**src/rtl/lsu_pkg.sv**
```systemverilog
// Shared definitions for the load/store unit: funct3 codes,
// FSM state type and the alignment helper.
package lsu_pkg;

    localparam logic [2:0] F3_B  = 3'b000;
    localparam logic [2:0] F3_H  = 3'b001;
    localparam logic [2:0] F3_W  = 3'b010;
    localparam logic [2:0] F3_BU = 3'b100;
    localparam logic [2:0] F3_HU = 3'b101;

    typedef enum logic {
        IDLE  = 1'b0,
        WRITE = 1'b1
    } lsu_state_t;

    // funct3[1:0] carries the access size for every legal encoding.
    function automatic logic is_misaligned(
        input logic [2:0] f3,
        input logic [1:0] off
    );
        logic r;
        unique case (f3[1:0])
            2'b01:   r = off[0];
            2'b10:   r = |off;
            default: r = 1'b0;
        endcase
        return r;
    endfunction

endpackage

```
**src/rtl/lsu_rmw_if.sv**
```systemverilog
// Core request / response and data-memory bus of the LSU.
// slave: the LSU side; master: core plus memory (testbench).
interface lsu_rmw_if #(
    parameter int ADDR_W = 32
);
    logic              req_valid;
    logic              req_we;
    logic [2:0]        req_funct3;
    logic [ADDR_W-1:0] req_addr;
    logic [31:0]       req_wdata;
    logic              stall;
    logic [31:0]       load_data;
    logic              fault;
    logic              fault_sticky;
    logic              mem_we;
    logic [31:0]       mem_addr;
    logic [31:0]       mem_wd;
    logic [31:0]       mem_rd;

    modport slave (
        input  req_valid, req_we, req_funct3, req_addr, req_wdata,
        input  mem_rd,
        output stall, load_data, fault, fault_sticky,
        output mem_we, mem_addr, mem_wd
    );

    modport master (
        output req_valid, req_we, req_funct3, req_addr, req_wdata,
        output mem_rd,
        input  stall, load_data, fault, fault_sticky,
        input  mem_we, mem_addr, mem_wd
    );
endinterface

```
**src/rtl/lsu_rmw_align.sv**
```systemverilog
// Byte/halfword lane logic: load extract + extend, store merge.
// Ports: funct3_i, off_i, rd_i, wdata_i -> ld_o, st_o.
module lsu_align
    import lsu_pkg::*;
(
    input  logic [2:0]  funct3_i,
    input  logic [1:0]  off_i,
    input  logic [31:0] rd_i,
    input  logic [31:0] wdata_i,
    output logic [31:0] ld_o,
    output logic [31:0] st_o
);

    logic [7:0]  byte_sel;
    logic [15:0] half_sel;

    always_comb begin
        byte_sel = rd_i[7:0];
        case (off_i)
            2'd0:    byte_sel = rd_i[7:0];
            2'd1:    byte_sel = rd_i[15:8];
            2'd2:    byte_sel = rd_i[23:16];
            default: byte_sel = rd_i[31:24];
        endcase
        half_sel = off_i[1] ? rd_i[31:16] : rd_i[15:0];
    end

    always_comb begin
        ld_o = 32'h0;
        case (funct3_i)
            F3_B:    ld_o = {{24{byte_sel[7]}}, byte_sel};
            F3_H:    ld_o = {{16{half_sel[15]}}, half_sel};
            F3_W:    ld_o = rd_i;
            F3_BU:   ld_o = {24'h0, byte_sel};
            F3_HU:   ld_o = {16'h0, half_sel};
            default: ld_o = 32'h0;
        endcase
    end

    // Sub-word stores overwrite one lane of the old word.
    always_comb begin
        st_o = wdata_i;
        case (funct3_i)
            F3_B: begin
                st_o = rd_i;
                case (off_i)
                    2'd0:    st_o[7:0]   = wdata_i[7:0];
                    2'd1:    st_o[15:8]  = wdata_i[7:0];
                    2'd2:    st_o[23:16] = wdata_i[7:0];
                    default: st_o[31:24] = wdata_i[7:0];
                endcase
            end
            F3_H: begin
                st_o = rd_i;
                if (off_i[1]) st_o[31:16] = wdata_i[15:0];
                else          st_o[15:0]  = wdata_i[15:0];
            end
            default: st_o = wdata_i;
        endcase
    end

endmodule

```
**src/rtl/lsu_rmw.sv**
```systemverilog
// Load/store unit: loads and SW in one cycle, SB/SH as read-modify-write.
// Ports: clk, rst_n, bus (lsu_rmw_if.slave: request, response, memory).
module lsu_rmw
    import lsu_pkg::*;
#(
    parameter int MEM_WORDS = 128,
    parameter int ADDR_W    = 32
) (
    input logic        clk,
    input logic        rst_n,
    lsu_rmw_if.slave   bus
);

    localparam logic [ADDR_W-1:0] LIMIT = ADDR_W'(MEM_WORDS * 4);

    lsu_state_t  state_q, state_d;
    logic [31:0] merge_q, merge_d;
    logic [31:0] waddr_q, waddr_d;
    logic        sticky_q;

    logic        idle;
    logic        act;
    logic        f3_ld_ok;
    logic        f3_st_ok;
    logic        illegal;
    logic        misal;
    logic        oor;
    logic        flt;
    logic        go;
    logic        do_sw;
    logic        do_sub;
    logic        do_ld;
    logic [31:0] req_word;
    logic [31:0] ld_ext;
    logic [31:0] st_merge;

    lsu_align u_align (
        .funct3_i (bus.req_funct3),
        .off_i    (bus.req_addr[1:0]),
        .rd_i     (bus.mem_rd),
        .wdata_i  (bus.req_wdata),
        .ld_o     (ld_ext),
        .st_o     (st_merge)
    );

    // Request decode; requests are ignored while WRITE is in flight.
    always_comb begin
        idle     = (state_q == IDLE);
        act      = bus.req_valid & idle;
        f3_ld_ok = (bus.req_funct3 == F3_B)  ||
                   (bus.req_funct3 == F3_H)  ||
                   (bus.req_funct3 == F3_W)  ||
                   (bus.req_funct3 == F3_BU) ||
                   (bus.req_funct3 == F3_HU);
        f3_st_ok = (bus.req_funct3 == F3_B)  ||
                   (bus.req_funct3 == F3_H)  ||
                   (bus.req_funct3 == F3_W);
        illegal  = bus.req_we ? !f3_st_ok : !f3_ld_ok;
        misal    = is_misaligned(bus.req_funct3, bus.req_addr[1:0]);
        oor      = (bus.req_addr >= LIMIT);
        flt      = act & (illegal | misal | oor);
        go       = act & !flt;
        do_ld    = go & !bus.req_we;
        do_sw    = go & bus.req_we & (bus.req_funct3 == F3_W);
        do_sub   = go & bus.req_we & (bus.req_funct3 != F3_W);
        req_word = 32'(bus.req_addr) & ~32'h3;
    end

    always_comb begin
        state_d = state_q;
        merge_d = merge_q;
        waddr_d = waddr_q;
        unique case (state_q)
            IDLE: begin
                if (do_sub) begin
                    state_d = WRITE;
                    merge_d = st_merge;
                    waddr_d = req_word;
                end
            end
            WRITE: state_d = IDLE;
            default: state_d = IDLE;
        endcase
    end

    always_ff @(posedge clk or negedge rst_n) begin
        if (!rst_n) begin
            state_q  <= IDLE;
            merge_q  <= 32'h0;
            waddr_q  <= 32'h0;
            sticky_q <= 1'b0;
        end else begin
            state_q  <= state_d;
            merge_q  <= merge_d;
            waddr_q  <= waddr_d;
            sticky_q <= sticky_q | flt;
        end
    end

    // rst_n gating keeps the memory quiet for the whole reset pulse.
    always_comb begin
        bus.fault        = flt;
        bus.fault_sticky = sticky_q;
        bus.stall        = rst_n & do_sub;
        bus.mem_we       = rst_n & (do_sw | !idle);
        bus.mem_addr     = idle ? req_word : waddr_q;
        bus.mem_wd       = idle ? bus.req_wdata : merge_q;
        bus.load_data    = do_ld ? ld_ext : 32'h0;
    end

endmodule

```
**src/flat_wrapper.sv**
```systemverilog
// flat-port wrapper written by rule: the top's interface ports become plain ports
module lsu_rmw_flat import lsu_pkg::*;
#(
    parameter int MEM_WORDS = 128,
    parameter int ADDR_W    = 32
)
  (clk, rst_n, bus_req_valid, bus_req_we, bus_req_funct3, bus_req_addr, bus_req_wdata, bus_mem_rd, bus_stall, bus_load_data, bus_fault, bus_fault_sticky, bus_mem_we, bus_mem_addr, bus_mem_wd);
  lsu_rmw_if #(.ADDR_W(ADDR_W)) bus_i ();
  input logic clk;
  input logic rst_n;
  input wire logic [$bits(bus_i.req_valid)-1:0] bus_req_valid;
  input wire logic [$bits(bus_i.req_we)-1:0] bus_req_we;
  input wire logic [$bits(bus_i.req_funct3)-1:0] bus_req_funct3;
  input wire logic [$bits(bus_i.req_addr)-1:0] bus_req_addr;
  input wire logic [$bits(bus_i.req_wdata)-1:0] bus_req_wdata;
  input wire logic [$bits(bus_i.mem_rd)-1:0] bus_mem_rd;
  output wire logic [$bits(bus_i.stall)-1:0] bus_stall;
  output wire logic [$bits(bus_i.load_data)-1:0] bus_load_data;
  output wire logic [$bits(bus_i.fault)-1:0] bus_fault;
  output wire logic [$bits(bus_i.fault_sticky)-1:0] bus_fault_sticky;
  output wire logic [$bits(bus_i.mem_we)-1:0] bus_mem_we;
  output wire logic [$bits(bus_i.mem_addr)-1:0] bus_mem_addr;
  output wire logic [$bits(bus_i.mem_wd)-1:0] bus_mem_wd;
  assign bus_i.req_valid = bus_req_valid;
  assign bus_i.req_we = bus_req_we;
  assign bus_i.req_funct3 = bus_req_funct3;
  assign bus_i.req_addr = bus_req_addr;
  assign bus_i.req_wdata = bus_req_wdata;
  assign bus_i.mem_rd = bus_mem_rd;
  assign bus_stall = bus_i.stall;
  assign bus_load_data = bus_i.load_data;
  assign bus_fault = bus_i.fault;
  assign bus_fault_sticky = bus_i.fault_sticky;
  assign bus_mem_we = bus_i.mem_we;
  assign bus_mem_addr = bus_i.mem_addr;
  assign bus_mem_wd = bus_i.mem_wd;
  lsu_rmw #(.MEM_WORDS(MEM_WORDS), .ADDR_W(ADDR_W)) u_core (.clk(clk), .rst_n(rst_n), .bus(bus_i));
endmodule
```
**config.mk**
```make
export PLATFORM = asap7
export DESIGN_NAME = lsu_rmw_flat
export DESIGN_NICKNAME = d
export VERILOG_FILES = /design/src/rtl/lsu_pkg.sv /design/src/rtl/lsu_rmw_if.sv /design/src/rtl/lsu_rmw_align.sv /design/src/rtl/lsu_rmw.sv /design/src/flat_wrapper.sv
export SDC_FILE = /design/constraint.sdc
export NUM_CORES = 1
export LEC_CHECK = 0
export BUFFER_PORTS_ARGS = -buffer_cell BUFx2_ASAP7_75t_R
export CAP_MARGIN = 0
export CORE_MARGIN = 1
export CORE_UTILIZATION = 50
export CORNER = TC
export DETAILED_ROUTE_END_ITERATION = 10
export GPL_TIMING_DRIVEN = 1
export PLACE_DENSITY = 0.79
export SLEW_MARGIN = 10
export SYNTH_ARGS = -nofsm -noshare
export SYNTH_HDL_FRONTEND = slang
export SYNTH_SLANG_ARGS = --single-unit
```
**constraint.sdc**
```tcl
# times in ps, capacitances in fF
create_clock -name clk -period 620 [get_ports clk]
set_input_delay 62 -clock clk [delete_from_list [all_inputs] [get_ports clk]]
set_output_delay 62 -clock clk [all_outputs]
set_load 3 [all_outputs]
```
# Word-level counts from Yosys, hierarchy flattened
# Cells that the tools add are included.
op_classes:
  add_sub_neg: 0
  n_mul: 0
  div_mod_pow: 0
  order_cmp: 1
  n_eq_ne: 9
  shifts: 0
  muxes: 17
  n_bitwise: 14
  reduce_logical: 13
op_table:
  columns: ["cell", "count"]
  rows:
  - ["case mux 32 bit (5 select lines)", 1]
  - ["two-way mux 32 bit", 3]
  - ["case mux 32 bit (2 select lines)", 1]
  - ["two-way mux 16 bit", 3]
  - ["greater-or-equal comparator 32 x 10 -> 1 bit (second input constant)", 1]
  - ["two-way mux 8 bit", 4]
  - ["case mux 8 bit (3 select lines)", 1]
  - ["bitwise AND 1 bit", 9]
  - ["equality test 3 bit (second input constant)", 2]
  - ["equality test 2 x 1 -> 1 bit (second input constant)", 2]
  - ["equality test 2 bit (second input constant)", 2]
  - ["logical NOT 1 bit", 4]
  - ["logical OR 1 bit", 4]
  - ["bitwise OR 1 bit", 4]
  - ["case mux 1 bit (2 select lines)", 2]
  - ["equality test 3 x 1 -> 1 bit (second input constant)", 1]
  - ["equality test 3 x 2 -> 1 bit (second input constant)", 1]
  - ["logical NOT 3 bit", 1]
  - ["!= test 3 x 2 -> 1 bit (second input constant)", 1]
  - ["OR reduction 3 bit", 1]
  - ["logical NOT 2 bit", 1]
  - ["two-way mux 1 bit", 2]
  - ["AND reduction 2 bit", 1]
  - ["OR reduction 2 bit", 1]
  - ["NOT 1 bit", 1]
totals:
  regBits: 64
  latchBits: 0
  ram_bits: 0
  romBits: 0
  inputBits: 103
  output_inout_bits: 100
  elab_cells: 58
  mem_count: 0

# Logic depth before layout (Yosys ltp)
# Gate-level depths: netlist (run 1).
logic_depth:
  ltp_word: 16
  mapped_depth: 9

# By module
# Synthesis (run 1) repeated with hierarchy kept, for this count alone.
hier_totals:
  hier_cells: 685
  hier_area_um2: 83.106
modules_own_cells:
  columns: ["module", "n_inst", "cells_each", "area_per_inst_um2"]
  rows:
  - ["lsu_rmw", 1, 437, 57.474]
  - ["lsu_align", 1, 248, 25.632]

# Worst setup path after synthesis (run 1)
# OpenSTA, ideal clock, no wires.
synth_path:
  path_kind: "input-to-output"
  start: "input port bus_req_addr[23]"
  end: "output port bus_load_data[21]"
  arrival_time_ps: 257.0
  path_slack_ps: 301.0
  stages: 7
  cell_sequence: "OR4x1 AOI21x1 AND4x1 BUFx6f AND3x4 BUFx2 OA21x2"
synth_between:
  elab_chain_cells: 7
synth_rtl:
  columns: ["item", "line", "source"]
  rows:
  - ["start, declared", "flat_wrapper.sv:14", "input wire logic [$bits(bus_i.req_addr)-1:0] bus_req_addr;"]
  - ["greater-or-equal comparator 32 x 10 -> 1 bit", "lsu_rmw.sv:60", "oor = (bus.req_addr >= LIMIT);"]
  - ["bitwise OR 1 bit", "lsu_rmw.sv:61", "flt = act & (illegal | misal | oor);"]
  - ["bitwise AND 1 bit", "lsu_rmw.sv:61", null]
  - ["logical NOT 1 bit", "lsu_rmw.sv:62", "go = act & !flt;"]
  - ["bitwise AND 1 bit", "lsu_rmw.sv:62", null]
  - ["bitwise AND 1 bit", "lsu_rmw.sv:63", "do_ld = go & !bus.req_we;"]
  - ["two-way mux 32 bit", "lsu_rmw.sv:108", "bus.load_data = do_ld ? ld_ext : 32'h0;"]
  - ["end, declared", "flat_wrapper.sv:18", "output wire logic [$bits(bus_i.load_data)-1:0] bus_load_data;"]
# Every way passes these cells.

# Final worst setup path (run 1)
layout_path:
  start: "register u_core.state_q"
  end: "output port bus_stall"
layout_between:
  elab_chain_cells: 8
layout_rtl:
  columns: ["item", "line", "source"]
  rows:
  - ["start, declared", "lsu_rmw.sv:16", "lsu_state_t state_q, state_d;"]
  - ["start signal, assigned", "lsu_rmw.sv:93", "state_q <= state_d;"]
  - ["NOT 1 bit (no line) *", null, null]
  - ["bitwise AND 1 bit *", "lsu_rmw.sv:49", "act = bus.req_valid & idle;"]
  - ["bitwise AND 1 bit", "lsu_rmw.sv:61", null]
  - ["logical NOT 1 bit", "lsu_rmw.sv:62", null]
  - ["bitwise AND 1 bit *", "lsu_rmw.sv:62", null]
  - ["bitwise AND 1 bit * (2 in a row)", "lsu_rmw.sv:65", "do_sub = go & bus.req_we & (bus.req_funct3 != F3_W);"]
  - ["bitwise AND 1 bit *", "lsu_rmw.sv:104", "bus.stall = rst_n & do_sub;"]
  - ["end, declared", "flat_wrapper.sv:17", "output wire logic [$bits(bus_i.stall)-1:0] bus_stall;"]
# Mark *: on every way between the ends. The rest lies on a longest branch, timed or not.

==> key figures, run 1 <==
Status
  – Status: complete, no violations

Clocking
  – Cts hold-fix bufs: 0
  – CTS H-tree lvls: 3
  – Max clock buf depth: 2
  – Post-CTS Setup Inserts: 0
  – CTS-repair resized insts: 0
  – Skew-Pair Late Insertion Delay: 62 ps
  – # clock sinks: 64
  – Root buffer selected by CTS: BUFx4
  – CTS clk-pin slew, worst paths: 23 ps
  – CTS buffer count: 9
  – CTS tree: built

Die
  – Core footprint: 155 µm²
  – I/O pin total: 203
  – Initial Util: 0.508
  – Full die area: 212 µm²
  – FP Rows: 46
  – Die height: 14.6 µm
  – Die span in x: 14.6 µm

Global routing
  – Largest net degree at the start of global routing: 64
  – Vias in the first global route: 6917
  – GR Overflow Total: 0
  – GRT Total Usage: 0.129
  – First-pass GRT wire length: 3.49 mm

Yosys
  – Post-synthesis sequential area ratio: 0.308
  – Syn_area_per_cell: 0.123 µm²
  – #FFs+latches synth: 64
  – Ys Warns: 1
  – Synth async-reset ratio: 1.00
  – Mapped Cells: 641
  – Mapped Area: 78.8 µm²
  – Synth Flop Type: DFFASRHQNx1
  – Distinct cells, synth: 32

Routing
  – WL/cell: 2.36 µm
  – Starting DRT DRC Count: 267
  – Drt pass-1 iters: 4
  – # DRC: 0
  – DRT Wirelength: 2.28 mm
  – Drt via density: 7.60
  – Via count: 7328
  – Post-route ant nets: 0

Setup path
  – Worst Path Max Fanout: 63
  – Critical Path Slowest Stage Cell: DFFASRHQNx1
  – WP data required: 558 ps
  – Crit path buf inv count: 3
  – Crit path DAT: 401 ps
  – Type of origin of the critical path: flip-flop
  – Crit-path cells: BUFx6f > NAND2x1 > AOI211x1 > AND5x2 > BUFx3 > AND3x1 > BUFx2
  – CP startpoint: u_core.state_q$_DFF_PN0_
  – Max incr delay on CP: 65 ps
  – Reg-to-Reg Start: u_core.state_q$_DFF_PN0_
  – Crit path kind: reg2out
  – Crit path max-delay family: buffers and inverters
  – CP endpoint kind: primary output

Finish
  – Ratio of cells with drive above 1 in the final layout: 0.475
  – Final core occ: 0.622
  – Area Overhead vs Synth: 22.3%
  – Diodes inserted: 0
  – FILL cells: 853
  – Nets: 970
  – Storage cell area: 24.3 µm²
  – Area of the multi-input gates: 47.0 µm²

STA
  – Final worst slack: 157 ps
  – Worst slew pin tran: 178 ps
  – Hold Fails Final Rpt: 0
  – Setup violators final: 0
  – Slew Limit Headroom: 0.444
  – Max Clock Freq: 2160 MHz
  – Period utilisation layout: 0.746
  – Setup_tns: 0 ps
  – Fin. max-slew vios: 0
  – Post-route minimum period: 463 ps
  – Worst Clk Skew: 2.94 ps
  – RSZ-0062 raised after global routing: false

Run
  – Max_cap viols: 0

Min path
  – Worst Hold Class: in2reg
  – HP Start: bus_req_addr[8]

Power and ir drop
  – Power after layout: 253 µW
  – PD cells: 2620 nW/µm²
  – Pleak: 79.9 nW
  – Peak VDD IR: 1.04 mV

Placement
  – Pre-CTS setup slack: 189 ps
  – # port buffers: 200
  – DP HPWL: 1.77 mm
  – Gpl congestion: 0.664
layout by cell type, fill, tap and decap left out, drive strengths merged:
cell	n
NAND2	9
AO221	16
AO22	14
AOI211	1
NOR2	54
AND2	50
AND3	44
OR3	6
DFFASRHQN	64
INV	57
AO222	9
TIELO	2
OR2	14
AND5	1
OAI21	1
BUF	219
AO32	18
OA21	77
TIEHI	64
OA211	12
AND4	3
AO21	128
AOI21	3
OR4	6
kinds of logic after synthesis:
logic type,after synthesis,synth area share
other,2,0.00111
buffers and inverters,109,0.0938
DFF,64,0.308
and+or+nand+nor,187,0.230
AOI/OAI and AO/OA,279,0.367
synthesized netlist by cell type (2+ instances only):
library cell	number	area [µm²]
BUFx3	14	1.22
NAND2x1	8	0.700
OR4x1	6	0.612
AO222x2	9	1.57
AO21x1	128	11.2
AND4x1	3	0.306
INVx2	3	0.175
AND3x1	43	3.76
BUFx12f	2	0.525
OR3x1	6	0.525
DFFASRHQNx1	64	24.3
BUFx2	36	2.62
NOR2x1	33	2.89
AOI21x1	3	0.350
AO221x1	16	2.33
AND2x2	50	4.37
BUFx6f	4	0.583
OA211x2	12	1.40
OA21x2	77	7.86
OR2x2	14	1.22
AO22x1	14	1.84
INVx1	49	2.14
NOR2x2	21	3.06
AO32x1	18	2.10
final cells by class:
class,instances,share of cell area
Clock inverter,5,0.00469
Sequential cell,64,0.252
Multi-Input combinational cell,466,0.488
Inverter,52,0.0242
Tie cell,66,0.0300
Tap cell,92,0.0278
Clock buffer,11,0.0138
Timing Repair Buffer,208,0.160
power breakdown:
part | total [mW] | internal, mW | switching [mW] | leakage (nW)
Combinational | 0.0805 | 0.0372 | 0.0432 | 67.1
Sequential | 0.0795 | 0.0795 | 0.0000000965 | 10.6
Clock | 0.0928 | 0.0437 | 0.0492 | 2.23
state kept, by name, summed over array words and instances, names as in the netlist:
signal / flops
u_core.bus.fault_sticky: 1
u_core.merge_q: 32
u_core.state_q: 1
u_core.waddr_q: 30
stage by stage:
step,instance area [µm²],hold slack [ps],std cells
after CTS,96.4,19.4,964
after global placement,94.6,55.8,948
after global routing,96.4,18.1,964
after detailed placement,94.6,57.6,948
after floorplan,81.6,40.8,705
final,96.4,20.7,964
worst register-to-register path, stage by stage, from the launching register on:
cell,delay [ps]
DFFASRHQNx1,67
BUFx6f,41
NAND2x1,52
AOI211x1,24
AND5x2,45
NAND2x1,32
BUFx3,58
OA21x2,47
worst paths after layout:
path	to	slack (ps)	cells past startpoint
worst max-delay path	bus_stall	157	7
worst min-delay path	u_core.waddr_q[8]$_DFFE_PN0P_	21	2
worst max register to register	u_core.merge_q[2]$_DFFE_PN0P_	240	7
worst min register to register	u_core.bus.fault_sticky$_DFF_PN0_	56	1
max in group asynchronous	u_core.merge_q[2]$_DFFE_PN0P_	475	2
min in group asynchronous	u_core.waddr_q[12]$_DFFE_PN0P_	27	1
per-layer routing:
layer	GRT usage	routed length, µm	vias up
M1	-	-	2673
M2	0.280	697	3738
M3	0.252	1040	781
M4	0.0550	399	136
M5	0.0464	134	0
M6	0	0	0
M7	0	0	-
No activity file was read; power rests on OpenSTA's default activity.
==> run 2, diff against run 1 <==
Settings changed: CORE_UTILIZATION 50 to 48, PLACE_DENSITY 0.79 to 0.8.
Clock period 620 ps to 385 ps, I/O delays scaled along.
==> run 2 against run 1 <==
Wire length decreased by 0.31%. Critical endpoint is now bus_load_data[31]. Combinational power is 65% higher. Sequential power is 61% higher. Clock power rose by 48%. Highest routed layer unchanged. Total power grew 57%.
==> key figures, run 2 (synthesis results as in run 1) <==
Setup path
  – Reg2reg setup slack: 65 ps (-175 ps)
  – WP data required: 347 ps (-212 ps)
  – Crit path DAT: 333 ps (-67 ps)
  – Worst Path Max Fanout: 42 (-33%)
  – CP startpoint: u_core.state_q$_DFF_PN0_
  – CP endpoint kind: primary output
  – Type of origin of the critical path: flip-flop
  – R2R cell count: 6 (-1)
  – End of the worst register-to-register path: u_core.merge_q[26]$_DFFE_PN0P_
  – Crit path to: bus_load_data[31]
  – Crit path kind: reg2out
  – Reg-to-Reg Start: u_core.state_q$_DFF_PN0_

Finish
  – Ratio of cells with drive above 1 in the final layout: 0.485 (+0.0106)
  – Nets: 988 (+1.9%)
  – Diodes inserted: 0 (unchanged)
  – Reg with most FFs: u_core.merge_q
  – Registers with the most flip-flops: u_core.merge_q: 32 flops, u_core.waddr_q: 30 flops
  – Post-route cell area: 98.2 µm² (+1.8%)
  – Max reg flops: 32 (unchanged)
  – Area Overhead vs Synth: 24.6%
  – Most common cell after layout, fill and taps aside: BUFx2
  – Commonest cells after routing, fill and taps aside: 210 x BUFx2, 128 x AO21x1, 77 x OA21x2

Die
  – Die height: 14.8 µm (+1.8%)
  – Full die area: 219 µm² (+3.6%)
  – Initial Util: 0.487 (-0.0214)
  – Core footprint: 162 µm² (+4.4%)
  – Die span in x: 14.8 µm (+1.8%)
  – I/O pin total: 203 (unchanged)
  – FP Rows: 47 (+2.2%)

Status
  – Status: complete, no violations

Global routing
  – M4 GRT Util: 0.0505 (-0.00449)
  – GRT Total Usage: 0.124 (-0.00494)
  – Vias in the first global route: 6860 (-0.82%)
  – Grt peak-use layer: M2
  – GR Overflow Total: 0 (unchanged)
  – First-pass GRT wire length: 3.41 mm (-2.5%)
  – GR Layer Usage M3: 0.243 (-0.00954)
  – M2 Usage GRT: 0.273 (-0.00697)
  – Largest net degree at the start of global routing: 85 (+33%)

Routing
  – DRT Wirelength: 2.27 mm (-0.31%)
  – Drt pass-1 iters: 4 (unchanged)
  – Drt via density: 7.47 (-1.7%)
  – # DRC: 0 (unchanged)
  – Starting DRT DRC Count: 184 (-31%)
  – Post-route ant nets: 0 (unchanged)
  – WL/cell: 2.30 µm (-2.3%)
  – Via count: 7353 (+0.34%)

STA
  – Hold Fails Final Rpt: 0 (unchanged)
  – Post-route minimum period: 372 ps
  – Max Clock Freq: 2690 MHz
  – Setup violators final: 0 (unchanged)
  – Period utilisation layout: 0.966
  – RSZ-0062 raised after global routing: false
  – Worst Clk Skew: 3.88 ps (+0.941 ps)
  – Fin. max-slew vios: 0 (unchanged)
  – Worst slew pin tran: 121 ps (-57.0 ps)
  – Slew Limit Headroom: 0.622 (+0.178)
  – Setup_tns: 0 ps (unchanged)

Min path
  – Worst Hold Class: in2reg

Clocking
  – Max clock buf depth: 2 (unchanged)
  – # clock sinks: 64 (unchanged)
  – CTS clk-pin slew, worst paths: 25 ps (+2 ps)
  – CTS H-tree lvls: 3 (unchanged)
  – CTS buffer count: 9 (unchanged)
  – Root buffer selected by CTS: BUFx4
  – Skew-Pair Late Insertion Delay: 64 ps (+2 ps)
  – CTS tree: built

Power and ir drop
  – Peak VDD IR: 1.46 mV (+40%)
  – PD cells: 4050 nW/µm² (+55%)
  – Power after layout: 398 µW (+57%)
  – Pleak: 82.2 nW (+2.8%)

Run
  – Max_cap viols: 0 (unchanged)

Placement
  – DP HPWL: 1.71 mm (-3.1%)
  – Gpl congestion: 0.621 (-6.4%)
  – # port buffers: 200 (unchanged)
  – Placed inst area: 95.4 µm² (+0.86%)
run 2: changes by cell type in the layout (fill, tap and decap cells not counted):
cell          before  now
CKINVDCx5p33       0    1
BUFx10             2    0
INVx6              1    2
BUFx2            200  210
INVx4              1    0
BUFx4              9   10
BUFx6f             2    4
INVx3              2    3
BUFx3              6   10
BUFx12             0    1
run 2: layout make-up:
type / count / area, µm²
well taps: 94 / 2.74
inverters: 52 / 2.33
fillers: 918 / 63.6
tie cells: 66 / 2.89
clock buffers: 9 / 0.919
clock inverters: 7 / 0.875
repair buffers: 226 / 17.1
flip-flops and latches: 64 / 24.3
multi-input cells: 466 / 47.0
run 2: per-layer routing:
layer | part of all wire | wire length, µm
M2 | 0.31 | 700
M3 | 0.46 | 1050
M4 | 0.17 | 380
M5 | 0.058 | 132
M6 | 0 | 0
M7 | 0 | 0
run 2: worst min-delay path by stage:
stage                        startpoint                                end  slack, ps  cells after the start
final                     bus_req_valid  u_core.bus.fault_sticky$_DFF_PN0_          7                      3
after global routing      bus_req_valid  u_core.bus.fault_sticky$_DFF_PN0_          4                      3
after CTS                 bus_req_valid  u_core.bus.fault_sticky$_DFF_PN0_          5                      3
after detailed placement          rst_n     u_core.merge_q[29]$_DFFE_PN0P_         55                      1
after global placement            rst_n     u_core.merge_q[24]$_DFFE_PN0P_         55                      1
after floorplan                   rst_n  u_core.bus.fault_sticky$_DFF_PN0_         17                      0
run 2: through the flow:
step | worst slack [ps] | hold WS [ps] | util | cells
after floorplan | 113 | 17.3 | - | 705
after global placement | 46.5 | 55.1 | 0.590 | 956
after detailed placement | 41.6 | 55.3 | 0.590 | 956
after CTS | 0.367 | 5.37 | 0.606 | 982
after global routing | 3.02 | 4.13 | 0.607 | 984
final | 13.2 | 7.16 | 0.607 | 984
run 2: timing repair:
item | in CTS | in global routing
gates cloned | 0 | 1
gates resized for setup | 1 | 0
hold buffers | 10 | 0
endpoints found under the hold margin | 24 | 0
setup endpoints to repair | 1 | 30
setup buffers | 0 | 1
run 2: worst max-delay path: stages (launching register included):
cell and delay, ps:
DFFASRHQNx1 72, BUFx12 42, AND4x1 37, AND3x4 48
OA21x2 33, BUFx2 24
run 2: report_power, final:
part | total [mW] | internal (mW) | switching [mW]
Combinational | 0.133 | 0.0625 | 0.0700
Clock | 0.137 | 0.0524 | 0.0850
Sequential | 0.128 | 0.128 | 0.000000156
==> run 3, diff against run 2 <==
Settings changed: CELL_PAD_IN_SITES_DETAIL_PLACEMENT set to 0, CELL_PAD_IN_SITES_GLOBAL_PLACEMENT set to 1, CORE_UTILIZATION 48 to 40, CTS_CLUSTER_SIZE set to 24, PLACE_DENSITY 0.8 to unset, PLACE_DENSITY_LB_ADDON set to 0.1.
Clock period 385 ps to 350 ps, I/O delays scaled along.
==> run 3 against run 2 <==
Clock skew fell by 0.39 ps. First-iteration DRC count rose by 35%. Worst setup slack improved by 0.27 ps. Hold slack got worse by 4.2 ps. Sequential power rose by 10%. Critical path depth fell by 1.
==> key figures, run 3 (synthesis results as in run 1) <==
Finish
  – Reg with most FFs: u_core.merge_q
  – Diodes inserted: 0 (unchanged)
  – Storage cell area: 24.3 µm² (unchanged)
  – Most common cell after layout, fill and taps aside: BUFx2
  – FILL cells: 1131 (+23%)
  – Post-route cell area: 98.9 µm² (+0.77%)
  – Area Overhead vs Synth: 25.6%
  – Ratio of cells with drive above 1 in the final layout: 0.488 (+0.00233)
  – Max reg flops: 32 (unchanged)
  – Final core occ: 0.514 (-0.0933)
  – Commonest cells after routing, fill and taps aside: 212 x BUFx2, 128 x AO21x1, 77 x OA21x2
  – Nets: 994 (+0.61%)
  – Registers with the most flip-flops: u_core.merge_q: 32 flops, u_core.waddr_q: 30 flops
  – Area of the multi-input gates: 47.2 µm² (+0.25%)

Setup path
  – R2R cell count: 6 (unchanged)
  – Crit path DAT: 302 ps (-32 ps)
  – WP data required: 315 ps (-31 ps)
  – Crit path kind: reg2out
  – End of the worst register-to-register path: u_core.merge_q[22]$_DFFE_PN0P_
  – Reg-to-Reg Start: u_core.state_q$_DFF_PN0_
  – Worst Path Max Fanout: 41 (-2.4%)
  – Critical Path Slowest Stage Cell: DFFASRHQNx1
  – Crit-path cells: BUFx4 > AND2x2 > AO21x1 > BUFx2
  – CP endpoint kind: primary output
  – Crit path buf inv count: 2 (unchanged)
  – Type of origin of the critical path: flip-flop
  – Crit path max-delay family: buffers and inverters
  – Reg2reg setup slack: 27 ps (-39 ps)
  – Max incr delay on CP: 79 ps (+7 ps)

Min path
  – Hold-critical path depth: 3 (unchanged)
  – HP Start: bus_req_valid
  – Worst Hold Class: in2reg
  – Hold Path End: u_core.bus.fault_sticky$_DFF_PN0_

Global routing
  – Grt peak-use layer: M2
  – M4 GRT Util: 0.0420 (-0.00849)
  – M2 Usage GRT: 0.260 (-0.0128)
  – Vias in the first global route: 6796 (-0.93%)
  – First-pass GRT wire length: 3.71 mm (+8.9%)
  – GR Overflow Total: 0 (unchanged)
  – Largest net degree at the start of global routing: 84 (-1.2%)
  – GRT Total Usage: 0.113 (-0.0111)
  – GR Layer Usage M3: 0.215 (-0.0276)

Run
  – Max_cap viols: 0 (unchanged)

Clocking
  – # clock sinks: 64 (unchanged)
  – Root buffer selected by CTS: BUFx4
  – Skew-Pair Late Insertion Delay: 63 ps (about the same)
  – CTS clk-pin slew, worst paths: 22 ps (-3 ps)
  – Max clock buf depth: 2 (unchanged)
  – CTS tree: built
  – CTS H-tree lvls: 3 (unchanged)
  – CTS buffer count: 9 (unchanged)

Routing
  – M4 WL post-DR: 301 µm (-21%)
  – M3 wire len: 1.15 mm (+9.2%)
  – Via count: 7498 (+2.0%)
  – Drt pass-1 iters: 4 (unchanged)
  – # DRC: 0 (unchanged)
  – WL/cell: 2.49 µm (+8.2%)
  – Wl on M2: 903 µm (+29%)
  – Post-route ant nets: 0 (unchanged)
  – DRT Wirelength: 2.49 mm (+9.7%)
  – Starting DRT DRC Count: 248 (+35%)
  – Drt via density: 7.51 (+0.54%)

Placement
  – Placed inst area: 96.1 µm² (+0.70%)
  – DP HPWL: 1.87 mm (+9.3%)
  – # port buffers: 200 (unchanged)
  – Gpl congestion: 0.608 (-2.2%)
  – Pre-CTS setup slack: 16.0 ps (-25.5 ps)

STA
  – Post-route minimum period: 337 ps
  – Setup_tns: 0 ps (unchanged)
  – Setup violators final: 0 (unchanged)
  – Final worst slack: 13.5 ps (+0.265 ps)
  – RSZ-0062 raised after global routing: true
  – Slew Limit Headroom: 0.459 (-0.163)
  – Period utilisation layout: 0.962
  – Worst slew pin tran: 173 ps (+52.1 ps)
  – Worst Clk Skew: 3.49 ps (-0.386 ps)
  – Fin. max-slew vios: 0 (unchanged)
  – Max Clock Freq: 2970 MHz
  – Final hold slack: 2.96 ps (-4.20 ps)
  – Hold Fails Final Rpt: 0 (unchanged)

Die
  – FP Rows: 51 (+8.5%)
  – Full die area: 257 µm² (+17%)
  – I/O pin total: 203 (unchanged)
  – Core footprint: 193 µm² (+19%)
  – Initial Util: 0.409 (-0.0781)
  – Die span in x: 16.0 µm (+8.3%)
  – Die height: 16.0 µm (+8.3%)

Power and ir drop
  – Peak VDD IR: 1.66 mV (+13%)
  – Pleak: 83.4 nW (+1.5%)
  – PD cells: 4510 nW/µm² (+11%)

Status
  – Status: complete, no violations
## run 3: changes by cell type in the layout (fill, tap and decap cells not counted), sizes merged
cell / previous run / this run
INV: 58 / 54
AND5: 1 / 2
BUF: 235 / 245
CKINVDC: 1 / 0
## run 3: worst max-delay path by stage
stage,startpoint,to,slack [ps],depth (start not counted)
global placement,bus_req_funct3[0],u_core.merge_q[24]$_DFFE_PN0P_,22,8
CTS,u_core.state_q$_DFF_PN0_,bus_mem_wd[11],0.5,5
floorplan,bus_req_addr[23],bus_load_data[21],85,7
detailed placement,bus_req_funct3[0],u_core.merge_q[22]$_DFFE_PN0P_,16,8
finish,u_core.state_q$_DFF_PN0_,bus_mem_wd[18],13,4
global route,u_core.state_q$_DFF_PN0_,bus_mem_wd[6],-0.2,6
## run 3: worst reg2reg max path: stages (launching register included)
cell	delay [ps]
DFFASRHQNx1	79
NAND2x1	36
AOI211x1	28
AND5x2	42
NAND2x1	15
BUFx3	52
OA21x2	54
## run 3: routing by layer
| metal | up-vias | share of wire |
|---|---|---|
| M7 | - | 0 |
| M4 | 131 | 0.12 |
| M3 | 624 | 0.46 |
| M1 | 2725 | - |
| M2 | 4018 | 0.36 |
| M5 | 0 | 0.054 |
| M6 | 0 | 0 |
## run 3: through the flow
step	std cells	power, mW
floorplan	705	0.236
global placement	969	0.290
detailed placement	969	0.291
CTS	994	0.447
global route	998	0.462
finish	998	0.446
## run 3: repair_timing
action,4_1_cts,5_1_grt
setup buffers,0,2
hold buffers,9,0
setup endpoints to repair,32,33
hold endpoints to repair,19,0
cloned,0,2
pin swaps,0,1
resized for setup,3,1
## run 3: layout make-up
type	instances	share of cell area
Tie cell	66	0.0292
Inverter	52	0.0236
Clock buffer	14	0.0153
Timing Repair Buffer	231	0.178
Clock inverter	2	0.00147
Multi-Input combinational cell	467	0.477
Sequential cell	64	0.245
Tap cell	102	0.0301
## run 3: power by group
part	leakage (nW)	internal, mW	switching, mW	total, mW
sequential	10.6	0.141	0.000000166	0.141
combinational	70.8	0.0694	0.0783	0.148
clock	1.98	0.0780	0.0794	0.157
total	83.4	0.289	0.158	0.446
